==> config.mk <==
export PLATFORM = ihp-sg13g2
export DESIGN_NAME = gb_input_ctrl_flat
export DESIGN_NICKNAME = d
export VERILOG_FILES = /design/src/rtl/gb_input_pkg.sv /design/src/rtl/gb_input_ctrl_if.sv /design/src/rtl/input_debounce.sv /design/src/rtl/gb_input_ctrl.sv /design/src/flat_wrapper.sv
export SDC_FILE = /design/constraint.sdc
export NUM_CORES = 1
export LEC_CHECK = 0
export BUFFER_PORTS_ARGS = -buffer_cell sg13g2_buf_2
export CAP_MARGIN = 20
export CORE_UTILIZATION = 35
export CTS_CLUSTER_SIZE = 6
export DETAILED_ROUTE_END_ITERATION = 10
export PLACE_DENSITY = 0.63
export SYNTH_ARGS = -nofsm -noshare
export SYNTH_HDL_FRONTEND = slang
export SYNTH_SLANG_ARGS = --single-unit
export TNS_END_PERCENT = 1
==> constraint.sdc <==
create_clock -name clk -period 1.6 [get_ports clk]
set_input_delay 0.08 -clock clk [delete_from_list [all_inputs] [get_ports clk]]
set_output_delay 0.08 -clock clk [all_outputs]
set_load 0.02 [all_outputs]
==> src/rtl/gb_input_pkg.sv <==
// Shared button indices, JOYP select-bit positions and nibble type for the joypad input block.
package gb_input_pkg;

   localparam int BTN_RIGHT  = 0;
   localparam int BTN_LEFT   = 1;
   localparam int BTN_UP     = 2;
   localparam int BTN_DOWN   = 3;
   localparam int BTN_A      = 4;
   localparam int BTN_B      = 5;
   localparam int BTN_SELECT = 6;
   localparam int BTN_START  = 7;

   // Positions within the CPU-written p1_sel pair (JOYP bits 4 and 5).
   localparam int JOYP_DIR_SEL = 0;
   localparam int JOYP_ACT_SEL = 1;

   typedef logic [3:0] joyp_nib_t;

endpackage

==> src/rtl/gb_input_ctrl_if.sv <==
// Button/JOYP bundle between the board-facing side (master) and gb_input_ctrl (slave).
interface gb_input_ctrl_if #(
   parameter int unsigned NUM_CH = 8
);
   import gb_input_pkg::*;

   logic [NUM_CH-1:0] raw_btn;
   logic [1:0]        p1_sel;
   logic [NUM_CH-1:0] btn_state;
   logic [NUM_CH-1:0] press_evt;
   joyp_nib_t         p1_low;
   logic              joypad_irq;

   modport master (
      output raw_btn, p1_sel,
      input  btn_state, press_evt, p1_low, joypad_irq
   );

   modport slave (
      input  raw_btn, p1_sel,
      output btn_state, press_evt, p1_low, joypad_irq
   );

endinterface

==> src/rtl/input_debounce.sv <==
// One button channel: two-flop synchroniser, stability counter, debounced state and press pulse.
module input_debounce #(
   parameter int unsigned DEBOUNCE_CYCLES = 50000,
   parameter int unsigned CNT_W           = $clog2(DEBOUNCE_CYCLES)
) (
   input  logic clk,
   input  logic reset,
   input  logic raw_n_i,
   output logic state_o,
   output logic press_o
);

   logic             sync1_q, sync2_q;
   logic [CNT_W-1:0] cnt_q, cnt_d;
   logic             state_q, state_d;
   logic             press_q, press_d;
   logic             pressed_s;

   always_comb begin
      pressed_s = ~sync2_q;
      cnt_d     = cnt_q;
      state_d   = state_q;
      press_d   = 1'b0;
      if (pressed_s == state_q) begin
         cnt_d = '0;
      end else if (cnt_q == CNT_W'(DEBOUNCE_CYCLES - 1)) begin
         // Terminal count clears the counter, so it can never wrap.
         state_d = pressed_s;
         cnt_d   = '0;
         press_d = pressed_s;
      end else begin
         cnt_d = cnt_q + 1'b1;
      end
   end

   always_ff @(posedge clk) begin
      if (reset) begin
         sync1_q <= 1'b1;
         sync2_q <= 1'b1;
         cnt_q   <= '0;
         state_q <= 1'b0;
         press_q <= 1'b0;
      end else begin
         sync1_q <= raw_n_i;
         sync2_q <= sync1_q;
         cnt_q   <= cnt_d;
         state_q <= state_d;
         press_q <= press_d;
      end
   end

   assign state_o = state_q;
   assign press_o = press_q;

endmodule

==> src/rtl/gb_input_ctrl.sv <==
// N-channel debounced button block driving JOYP low nibble and the joypad interrupt.
// Optional build macro GB_INPUT_SOCD_FILTER_EN masks opposing directions in the JOYP path.
module gb_input_ctrl
   import gb_input_pkg::*;
#(
   parameter int unsigned NUM_CH          = 8,
   parameter int unsigned DEBOUNCE_CYCLES = 50000,
   parameter int unsigned CNT_W           = $clog2(DEBOUNCE_CYCLES)
) (
   input logic            clk,
   input logic            reset,
   gb_input_ctrl_if.slave joy_io
);

   logic [NUM_CH-1:0] btn_state;
   logic [NUM_CH-1:0] press_evt;
   joyp_nib_t         dir, act;
   joyp_nib_t         p1_low_q, p1_low_d;
   joyp_nib_t         p1_prev_q;
   logic              irq_q, irq_d;

   for (genvar g = 0; g < NUM_CH; g++) begin : g_ch
      input_debounce #(
         .DEBOUNCE_CYCLES (DEBOUNCE_CYCLES),
         .CNT_W           (CNT_W)
      ) u_db (
         .clk     (clk),
         .reset   (reset),
         .raw_n_i (joy_io.raw_btn[g]),
         .state_o (btn_state[g]),
         .press_o (press_evt[g])
      );
   end

   always_comb begin
      dir = btn_state[BTN_DOWN:BTN_RIGHT];
      act = btn_state[BTN_START:BTN_A];
`ifdef GB_INPUT_SOCD_FILTER_EN
      if (dir[BTN_LEFT] && dir[BTN_RIGHT]) begin
         dir[BTN_LEFT]  = 1'b0;
         dir[BTN_RIGHT] = 1'b0;
      end
      if (dir[BTN_UP] && dir[BTN_DOWN]) begin
         dir[BTN_UP]   = 1'b0;
         dir[BTN_DOWN] = 1'b0;
      end
`endif
      p1_low_d = ~(({4{~joy_io.p1_sel[JOYP_DIR_SEL]}} & dir) |
                   ({4{~joy_io.p1_sel[JOYP_ACT_SEL]}} & act));
      // Any 1->0 fall, including one exposed by a select change, requests the interrupt.
      irq_d = |(p1_prev_q & ~p1_low_q);
   end

   always_ff @(posedge clk) begin
      if (reset) begin
         p1_low_q  <= 4'hF;
         p1_prev_q <= 4'hF;
         irq_q     <= 1'b0;
      end else begin
         p1_low_q  <= p1_low_d;
         p1_prev_q <= p1_low_q;
         irq_q     <= irq_d;
      end
   end

   assign joy_io.btn_state  = btn_state;
   assign joy_io.press_evt  = press_evt;
   assign joy_io.p1_low     = p1_low_q;
   assign joy_io.joypad_irq = irq_q;

endmodule

==> src/flat_wrapper.sv <==
// flat-port wrapper written by rule: the top's interface ports become plain ports
module gb_input_ctrl_flat import gb_input_pkg::*;
#(
   parameter int unsigned NUM_CH          = 8,
   parameter int unsigned DEBOUNCE_CYCLES = 50000,
   parameter int unsigned CNT_W           = $clog2(DEBOUNCE_CYCLES)
)
  (clk, reset, joy_io_raw_btn, joy_io_p1_sel, joy_io_btn_state, joy_io_press_evt, joy_io_p1_low, joy_io_joypad_irq);
  gb_input_ctrl_if #(.NUM_CH(NUM_CH)) joy_io_i ();
  input logic clk;
  input logic reset;
  input wire logic [$bits(joy_io_i.raw_btn)-1:0] joy_io_raw_btn;
  input wire logic [$bits(joy_io_i.p1_sel)-1:0] joy_io_p1_sel;
  output wire logic [$bits(joy_io_i.btn_state)-1:0] joy_io_btn_state;
  output wire logic [$bits(joy_io_i.press_evt)-1:0] joy_io_press_evt;
  output wire logic [$bits(joy_io_i.p1_low)-1:0] joy_io_p1_low;
  output wire logic [$bits(joy_io_i.joypad_irq)-1:0] joy_io_joypad_irq;
  assign joy_io_i.raw_btn = joy_io_raw_btn;
  assign joy_io_i.p1_sel = joy_io_p1_sel;
  assign joy_io_btn_state = joy_io_i.btn_state;
  assign joy_io_press_evt = joy_io_i.press_evt;
  assign joy_io_p1_low = joy_io_i.p1_low;
  assign joy_io_joypad_irq = joy_io_i.joypad_irq;
  gb_input_ctrl #(.NUM_CH(NUM_CH), .DEBOUNCE_CYCLES(DEBOUNCE_CYCLES), .CNT_W(CNT_W)) u_core (.clk(clk), .reset(reset), .joy_io(joy_io_i));
endmodule
==> metrics.txt, run 1 <==
Avg Cell Area, Syn=17.9 um2; setup TNS=0 ns; failing checks=fanout limit; die area=0.0586 mm2; clk sinks=169; Final ANT Viol Nets=0; CP endpoint kind=flip-flop; cells resized by post-CTS repair=0; fmax=708 MHz; startpoint types=flip-flop; num ports=33; largest net degree at the start of global routing=17; DR WL Metal4=174 um; drt first pass iters=4; total power per unit cell area=573 mW/mm2; CTS tree=built; Metal2 wire length=11.8 mm; PortBufs=32; total power=10200 uW; CORE AREA=0.0421 mm2; share of cells above drive strength 1=9.16%; Final Hold Vio Count=0; Layout Cells excl Fill=1070; number of global-route vias before repair=5717; RD Place Congestion=0.453; FF+latch count, synth=169; htree depth=5; period utilisation layout=88.2%; Synth Flop Type=dfrbpq_1; WS Path Type=flip-flop to flip-flop; synth warn=1; Post-route DRC=0; final number of setup-violating endpoints=0; Die Height=242 um; crit-path max FO=7; required time of the critical path=1.85 ns; Max rail drop VDD=0.00935 V; Area contributors post-synth=dfrbpq_1 (55%), xnor2_1 (8.6%), nor2_1 (6.9%); xor/xnor cell area share of the yosys netlist=11.5%; FILL cells=2560; Overall Global Routing Usage=4.77%; detailed placement HPWL=14.9 mm; slew margin rel.=87.0%; Final min period=1.41 ns; WP data arrival=1.66 ns; max-cap viol count=0; Clock Skew=0.0122 ns; n_diodes=0; outcome=finished, violations left; chip width=242 um; CTS buffer count=49; fin. max-slew vios=0; max-fanout violation count=1; worst skew pair latency=0.37 ns; Register Area=0.00828 mm2; clk buf depth=3; row cnt=54; Reg clk slew, reported paths=0.03 ns; share of the synthesized area in the top cell type=55.2%; total routed wirelength=20.2 mm; vias per inst=5.28; synthesized instance count=839; post-placement cell count=1002; DR iter-0 viols=244; RSZ-0062 raised after global routing=false; area leader, netlist=dfrbpq_1; first-pass GRT wire length=33.4 mm; fin nets=1075; Initial Utilization=35.6%; GR Overflow Total=0; mux cell area share after synthesis=0%; n_taps=0; Post-Syn Area=0.0150 mm2; initial antenna violation count=0; Compound-Gate Fraction of Synth Area=2.59%; register area share after synthesis=55.2%; top-count cell post-synth=dfrbpq_1; P_leak=1.60 uW; root buffer selected by CTS=buf_8; worst slew pin tran=0.327 ns; HP Class=input port to flip-flop; largest family of logic cells by synthesized area=simple AND/OR/NAND/NOR gates; Commonest cells post-synth=dfrbpq_1 (169), nor2_1 (143), xnor2_1 (89); Metal3 routed WL=8.21 mm; footprint of the multi-input gates=0.00578 mm2; Unique masters post-synth=30; Vias=5646; Area Growth Syn to Fin=18.2%; drt wl/cell=18.9 um; simple-gate share of the synthesized area=24.5%
-- registers in the layout, indices dropped and copies added, names as in the netlist --
name,cells
u_core.g_ch.u_db.state_o,8
u_core.g_ch.u_db.sync1_q,8
u_core.g_ch.u_db.sync2_q,8
u_core.g_ch.u_db.press_o,8
u_core.joy_io.joypad_irq,1
u_core.joy_io.p1_low,4
u_core.g_ch.u_db.cnt_q,128
u_core.p1_prev_q,4
-- through the flow --
stage               worst slack [ns]  area [um2]  utilization [%]  hold WS [ns]
floorplan                      0.443       16200                -         0.185
finish                         0.188       17700             42.1        0.0627
detailed placement             0.226       16000             38.0         0.246
global placement               0.305       16000             38.0         0.244
global route                   0.136       17700             42.1        0.0636
CTS                            0.225       17700             42.1        0.0547
-- worst max-delay path, stage by stage, from the launching register on --
cell,delay (ns)
dfrbpq_1,0.24
and4_1,0.28
nand4_1,0.25
o21ai_1,0.22
buf_1,0.24
nor2_2,0.07
-- per-layer routing --
layer,up-vias,share of wire [%],GRT usage (%)
Metal4,0,0.86,0
Metal5,-,0,0
Metal3,54,41,7.33
Metal1,3205,-,-
Metal2,2387,59,12.2
-- path summary, 6_finish.rpt --
| check | start | end | slack (ns) | cells past startpoint |
|---|---|---|---|---|
| setup / recovery | u_core.g_ch[6].u_db.cnt_q[0] | u_core.g_ch[6].u_db.cnt_q[9] | 0.19 | 5 |
| hold / removal | joy_io_p1_sel[1] | u_core.joy_io.p1_low[2] | 0.06 | 4 |
| setup reg to reg | u_core.g_ch[6].u_db.cnt_q[0] | u_core.g_ch[6].u_db.cnt_q[9] | 0.19 | 5 |
| hold reg to reg | u_core.g_ch[3].u_db.sync1_q | u_core.g_ch[3].u_db.sync2_q | 0.28 | 1 |
-- power breakdown --
| part | total (uW) | internal (uW) | switching (uW) |
|---|---|---|---|
| clock | 4350 | 2980 | 1370 |
| combinational | 123 | 39.0 | 84.1 |
| sequential | 5690 | 5680 | 10.1 |
| total | 10200 | 8700 | 1460 |
-- what timing repair did --
action / CTS / global route
endpoints found under the setup margin: 0 / 0
hold buffers: 10 / 0
setup buffers: 0 / 0
hold endpoints to repair: 13 / 0
-- layout make-up --
type | instances | area share (%)
clock inverters | 9 | 0.276
tie cells | 169 | 6.92
multi-input cells | 567 | 32.6
clock buffers | 49 | 8.49
repair buffers | 76 | 4.00
flip-flops and latches | 169 | 46.7
inverters | 31 | 0.952
-- kinds of logic (layout without fill, tap and decap cells) --
family                    Yosys count  after routing
and+or+nand+nor                   408            408
DFF                               169            169
xor gates and xnor gates          119            119
buffers and inverters             102            165
AOI/OAI and AO/OA                  40             40
other                               1            169
-- cell usage in the layout (no fill, tap or decap) --
| cell type | netlist | final |
|---|---|---|
| dfrbpq_1 | 169 | 169 |
| tiehi | 1 | 169 |
| nor2_1 | 143 | 143 |
| xnor2_1 | 89 | 89 |
| nand4_1 | 43 | 43 |
| nor4_1 | 41 | 41 |
| inv_1 | 31 | 40 |
| or2_1 | 39 | 39 |
| nand2_1 | 38 | 38 |
| buf_2 | 9 | 37 |
| buf_8 | 10 | 33 |
| nand3_1 | 32 | 32 |
| xor2_1 | 30 | 30 |
| buf_1 | 48 | 29 |
| nor3_1 | 25 | 25 |
| a21oi_1 | 16 | 16 |
| buf_16 | 1 | 16 |
| o21ai_1 | 14 | 14 |
| nor2_2 | 10 | 10 |
| dlygate4sd3_1 | 0 | 10 |
| and2_1 | 6 | 6 |
| or4_1 | 6 | 6 |
| nand2b_1 | 6 | 6 |
| a22oi_1 | 6 | 6 |
| or3_1 | 6 | 6 |
| and4_1 | 5 | 5 |
| and3_1 | 5 | 5 |
| a21o_1 | 4 | 4 |
| nor4_2 | 2 | 2 |
| nor2b_1 | 1 | 1 |
No activity file was read; power rests on OpenSTA's default activity.
==> inputs of run 2 (changes only) <==
--- a/config.mk
+++ b/config.mk
@@ -11,6 +11,7 @@
 export CTS_CLUSTER_SIZE = 6
 export DETAILED_ROUTE_END_ITERATION = 10
 export PLACE_DENSITY = 0.63
+export SETUP_SLACK_MARGIN = 0.4
 export SYNTH_ARGS = -nofsm -noshare
 export SYNTH_HDL_FRONTEND = slang
 export SYNTH_SLANG_ARGS = --single-unit
==> run 2 against run 1 <==
The flow still finishes with violations (fanout limit). Via count increased by 0.66%. Sequential share of layout area is 0.53 points lower. Sequential power barely moved. Final area is 1.1% higher. Worst setup slack better by 0.18 ns. Wire length rose by 1.5%. Largest cell class unchanged. Largest power group unchanged.
==> metrics.txt, run 2 (synthesis gave the netlist of run 1 again) <==
share of cells above drive strength 1=11.2% (+2.1 points); row cnt=54 (unchanged); CTS buffer count=49 (unchanged); Reg2Reg Launch Point=u_core.g_ch[3].u_db.cnt_q[0]; Reg2Reg Setup Slack=0.37 ns (+0.18 ns); detailed placement HPWL=14.9 mm (unchanged); post-placement cell count=1002 (unchanged); Metal2 wire length=11.9 mm (+0.11%); DR WL Metal4=391 um (+120%); WP data arrival=1.48 ns (-0.18 ns); WS Path Type=flip-flop to flip-flop; RSZ-0062 raised after global routing=true; root buffer selected by CTS=buf_8; Place WS=0.226 ns (unchanged); failing checks=fanout limit; max-fanout violation count=1 (unchanged); FILL cells=2539 (-0.82%); Max rail drop VDD=0.00649 V (-31%); FF-to-FF End=u_core.g_ch[3].u_db.cnt_q[14]; total power per unit cell area=567 mW/mm2 (-1.2%); Area Growth Syn to Fin=19.5%; n_taps=0 (unchanged); largest net degree at the start of global routing=17 (unchanged); crit-path max FO=8 (+1); max-cap viol count=0 (unchanged); CP cell instances=nand4_1 -> buf_1 -> buf_2 -> nor4_1 -> xnor2_1 -> nor2_1; most frequent cells in the layout=dfrbpq_1 (169), tiehi (169), nor2_1 (143); clk sinks=169 (unchanged); Die Height=242 um (unchanged); number of global-route vias before repair=5731 (+0.24%); Metal3 routed WL=8.28 mm (+0.88%); setup TNS=0 ns (unchanged); final number of setup-violating endpoints=0 (unchanged); Slowest-stage cell, CP=nor4_1; HP Class=input port to flip-flop; Clock Skew=0.0143 ns (+0.00212 ns); die area=0.0586 mm2 (unchanged); total routed wirelength=20.5 mm (+1.5%); Worst Setup SP=u_core.g_ch[3].u_db.cnt_q[0]; Hold WS=0.0560 ns (-0.00668 ns); Overall Global Routing Usage=4.78% (+0.013 points); chip width=242 um (unchanged); worst path bufs/invs=2 (+1); worst setup path endpoint=u_core.g_ch[3].u_db.cnt_q[14]; fin nets=1091 (+1.5%); drt wl/cell=18.9 um (about the same); num ports=33 (unchanged); min setup slack post-route=0.369 ns (+0.181 ns); critical path depth in cells=6 (+1); P_leak=1.59 uW (-0.51%); startpoint types=flip-flop; Post-route DRC=0 (unchanged); final core utilization=42.5% (+0.48 points); n_diodes=0 (unchanged); PortBufs=32 (unchanged); Final min period=1.23 ns (-0.181 ns); Vias=5683 (+0.66%); reg2reg path depth=6 (+1); period utilisation layout=76.9% (-11 points); drt first pass iters=4 (unchanged); slowest stage delay, CP=0.23 ns (-0.05 ns); DR iter-0 viols=256 (+4.9%); Final Hold Vio Count=0 (unchanged); outcome=finished, violations left; fin. max-slew vios=0 (unchanged); slew margin rel.=89.2% (+2.3 points); max reg flops=128 (unchanged); GR Overflow Total=0 (unchanged); Reg with most FFs=u_core.g_ch.u_db.cnt_q; vias per inst=5.23 (-0.83%); worst slew pin tran=0.270 ns (-0.0572 ns); CTS tree=built; CORE AREA=0.0421 mm2 (unchanged); htree depth=5 (unchanged); HP Start=joy_io_p1_sel[1]; initial antenna violation count=0 (unchanged); clk buf depth=3 (unchanged); required time of the critical path=1.85 ns (about the same); CP top delay family=simple AND/OR/NAND/NOR gates; Initial Utilization=35.6% (unchanged); Reg clk slew, reported paths=0.03 ns (about the same); first-pass GRT wire length=33.5 mm (+0.30%); RD Place Congestion=0.453 (unchanged); fmax=813 MHz (+15%); Final ANT Viol Nets=0 (unchanged); CP endpoint kind=flip-flop; worst skew pair latency=0.37 ns (about the same); Layout Cells excl Fill=1086 (+1.5%)
==> run 2: layout make-up <==
type,instances,area [um2],area share [%]
Clock inverter,9,49.0,0.273
Sequential cell,169,8280,46.2
Inverter,31,169,0.941
Clock buffer,49,1500,8.39
Tie cell,169,1230,6.84
Multi-Input combinational cell,567,5820,32.5
Timing Repair Buffer,92,875,4.88
==> run 2: metal layers <==
metal / GRT usage (%) / share of wire, % / up-vias
Metal5: 0 / 0 / -
Metal4: 0.0523 / 1.9 / 0
Metal3: 7.33 / 40 / 64
Metal2: 12.2 / 58 / 2384
Metal1: - / - / 3235
==> run 2: tightest hold or removal path, delay by kind of cell <==
kind,cells,cell delay [ns]
buf+inv,2,0.13
compound gates,1,0.08
simple gates,1,0.07
==> run 2: what timing repair did <==
action                                  CTS  global route
gates resized for setup                   1            21
setup buffers                             2            14
endpoints found under the setup margin   74           111
hold endpoints to repair                 13             0
hold buffers                             10             0
pin swaps                                 2            13
gates cloned                              0             0
==> run 2: per-stage QoR <==
stage | total power [uW] | instance area, um2
floorplan | 5830 | 16200
global placement | 5840 | 16000
detailed placement | 5840 | 16000
CTS | 10200 | 17700
global route | 10500 | 17900
finish | 10200 | 17900
==> run 2: how the worst min path moves through the flow <==
stage	cells after the start	to	slack (ns)
floorplan	1	u_core.g_ch[0].u_db.sync1_q	0.19
detailed placement	2	u_core.g_ch[3].u_db.sync1_q	0.25
finish	4	u_core.joy_io.p1_low[2]	0.06
global placement	2	u_core.g_ch[6].u_db.sync1_q	0.24
global route	4	u_core.joy_io.p1_low[2]	0.06
CTS	4	u_core.joy_io.p1_low[2]	0.05
==> run 2: where the power goes <==
| part | internal, uW | switching [uW] |
|---|---|---|
| sequential | 5680 | 10.2 |
| combinational | 41.6 | 84.1 |
| clock | 2980 | 1360 |
| total | 8700 | 1450 |
==> inputs of run 3 (changes only) <==
==> constraint.sdc (replaced) <==
create_clock -name clk -period 1.2 [get_ports clk]
set_input_delay 0.06 -clock clk [delete_from_list [all_inputs] [get_ports clk]]
set_output_delay 0.06 -clock clk [all_outputs]
set_load 0.02 [all_outputs]
==> run 3 against run 2 <==
Critical endpoint is now u_core.g_ch[5].u_db.cnt_q[14]. Final area increased by 4.8%. The flow finishes with violations (hold timing, fanout limit). Sequential power increased by 33%. Critical path type unchanged. Clock power increased by 33%.
==> metrics.txt, run 3 (synthesis gave the netlist of run 1 again) <==
drt first pass iters=4 (unchanged); Hold WS=-0.00523 ns (-0.0612 ns); fin. max-slew vios=0 (unchanged); largest net degree at the start of global routing=17 (unchanged); PortBufs=32 (unchanged); Vias=5926 (+4.3%); combinational fraction of design power=1.4% (+0.2 points); Slowest-stage cell, CP=dfrbpq_2; Die Height=242 um (unchanged); Net Sw Frac=14.3% (about the same); CP top delay family=simple AND/OR/NAND/NOR gates; Layout Cells excl Fill=1147 (+5.6%); switching power=1940 uW (+34%); CP cell instances=nand4_1 -> buf_1 -> buf_2 -> buf_2 -> nor4_2 -> xnor2_1 -> nor2_1; post-placement cell count=1033 (+3.1%); RSZ-0062 raised after global routing=true; total power per unit cell area=722 mW/mm2 (+27%); max-fanout violation count=1 (unchanged); most frequent cells in the layout=tiehi (169), dfrbpq_1 (147), nor2_1 (138); Area Growth Syn to Fin=25.3%; outcome=finished, violations left; Final Hold Vio Count=1 (+1); Post-route DRC=0 (unchanged); sequential power share=56.0% (about the same); Reg with most FFs=u_core.g_ch.u_db.cnt_q; GR Overflow Total=0 (unchanged); period utilisation layout=87.8% (+11 points); first-pass GRT wire length=36.8 mm (+9.8%); initial antenna violation count=0 (unchanged); HP Class=input port to flip-flop; Clock Skew=0.00379 ns (-0.0105 ns); htree depth=5 (unchanged); Place WS=0.0237 ns (-0.203 ns); commonest non-fill, non-tap cell in the layout=tiehi; WP data arrival=1.31 ns (-0.17 ns); setup TNS=0 ns (unchanged); root buffer selected by CTS=buf_8; required time of the critical path=1.45 ns (-0.40 ns); P_leak=1.55 uW (-2.9%); Max rail drop VDD=0.00883 V (+36%); number of global-route vias before repair=6173 (+7.7%); Final min period=1.05 ns (-0.178 ns); DR iter-0 viols=274 (+7.0%); clock group share of total power=42.6% (about the same); vias per inst=5.17 (-1.3%); crit-path max FO=7 (-1); RD Place Congestion=0.459 (+1.3%); chip width=242 um (unchanged); WS Path Type=flip-flop to flip-flop; CTS tree=built; die area=0.0586 mm2 (unchanged); total routed wirelength=22.5 mm (+9.4%); worst slew pin tran=0.300 ns (+0.0304 ns); Int Power=11600 uW (+34%); slowest stage delay, CP=0.19 ns (-0.04 ns); slew margin rel.=88.0% (-1.2 points); min setup slack post-route=0.147 ns (-0.222 ns); n_taps=0 (unchanged); CORE AREA=0.0421 mm2 (unchanged); final number of setup-violating endpoints=0 (unchanged); row cnt=54 (unchanged); drt wl/cell=19.6 um (+3.5%); Final ANT Viol Nets=0 (unchanged); detailed placement HPWL=15.6 mm (+5.1%); Initial Utilization=35.6% (unchanged); share of cells above drive strength 1=16.6% (+5.3 points); worst path bufs/invs=3 (+1); fin nets=1152 (+5.6%); clk sinks=169 (unchanged); Crit path top cell by count=buf_2; max-cap viol count=0 (unchanged); CP endpoint kind=flip-flop; Overall Global Routing Usage=5.26% (+0.48 points); worst skew pair latency=0.37 ns (about the same); max reg flops=128 (unchanged); n_diodes=0 (unchanged); Reg clk slew, reported paths=0.03 ns (about the same); num ports=33 (unchanged); clk buf depth=3 (unchanged); failing checks=hold timing, fanout limit; CTS buffer count=49 (unchanged); fmax=950 MHz (+17%); startpoint types=flip-flop
[run 3: area by class of cell]
class	instances	area (um2)
fillers	2501	23300
flip-flops and latches	169	8320
multi-input cells	567	6070
clock buffers	49	1500
repair buffers	153	1440
tie cells	169	1230
inverters	31	169
clock inverters	9	49.0
[run 3: worst reg2reg max path, stage by stage (launching register included)]
cell	delay (ns)
dfrbpq_2	0.19
nand4_1	0.13
buf_1	0.10
buf_2	0.07
buf_2	0.11
nor4_2	0.16
xnor2_1	0.12
nor2_1	0.04
[run 3: power by group through the flow]
stage	clock network [uW]	registers (uW)	logic (uW)
global route	6160	7590	215
detailed placement	0	7650	144
floorplan	0	7650	124
finish	5780	7590	187
CTS	5900	7590	178
global placement	0	7650	143
[run 3: final timing paths]
kind                                start                       endpoint  slack [ns]  depth (start not counted)
min reg2reg   u_core.g_ch[7].u_db.sync1_q    u_core.g_ch[7].u_db.sync2_q        0.28                          1
min                                 reset    u_core.g_ch[2].u_db.state_o      -0.005                          3
max          u_core.g_ch[5].u_db.cnt_q[1]  u_core.g_ch[5].u_db.cnt_q[14]        0.15                          7
max reg2reg  u_core.g_ch[5].u_db.cnt_q[1]  u_core.g_ch[5].u_db.cnt_q[14]        0.15                          7
[run 3: timing repair]
| item | 4_1_cts | 5_1_grt |
|---|---|---|
| pin swaps | 32 | 22 |
| resized for setup | 68 | 20 |
| hold endpoints to repair | 15 | 0 |
| hold buffers | 11 | 0 |
| gates cloned | 0 | 0 |
| setup buffers | 28 | 17 |
| setup endpoints to repair | 147 | 147 |
[run 3: per-layer routing]
metal   up-vias  wire length, um  GRT usage (%)
Metal3       62             8660           7.74
Metal1     3367                -              -
Metal4        0              265              0
Metal5        -                0              0
Metal2     2497            13500           13.9
[run 3: stage by stage]
stage | power (uW) | util (%) | cell area (um2) | hold slack [ns]
2_1_floorplan | 7770 | - | 16200 | 0.165
3_3_place_gp | 7790 | 38.5 | 16200 | 0.225
3_5_place_dp | 7800 | 38.5 | 16200 | 0.225
4_1_cts | 13700 | 44.0 | 18600 | 0.000860
5_1_grt | 14000 | 44.6 | 18800 | 0.00911
6_report | 13600 | 44.6 | 18800 | -0.00523
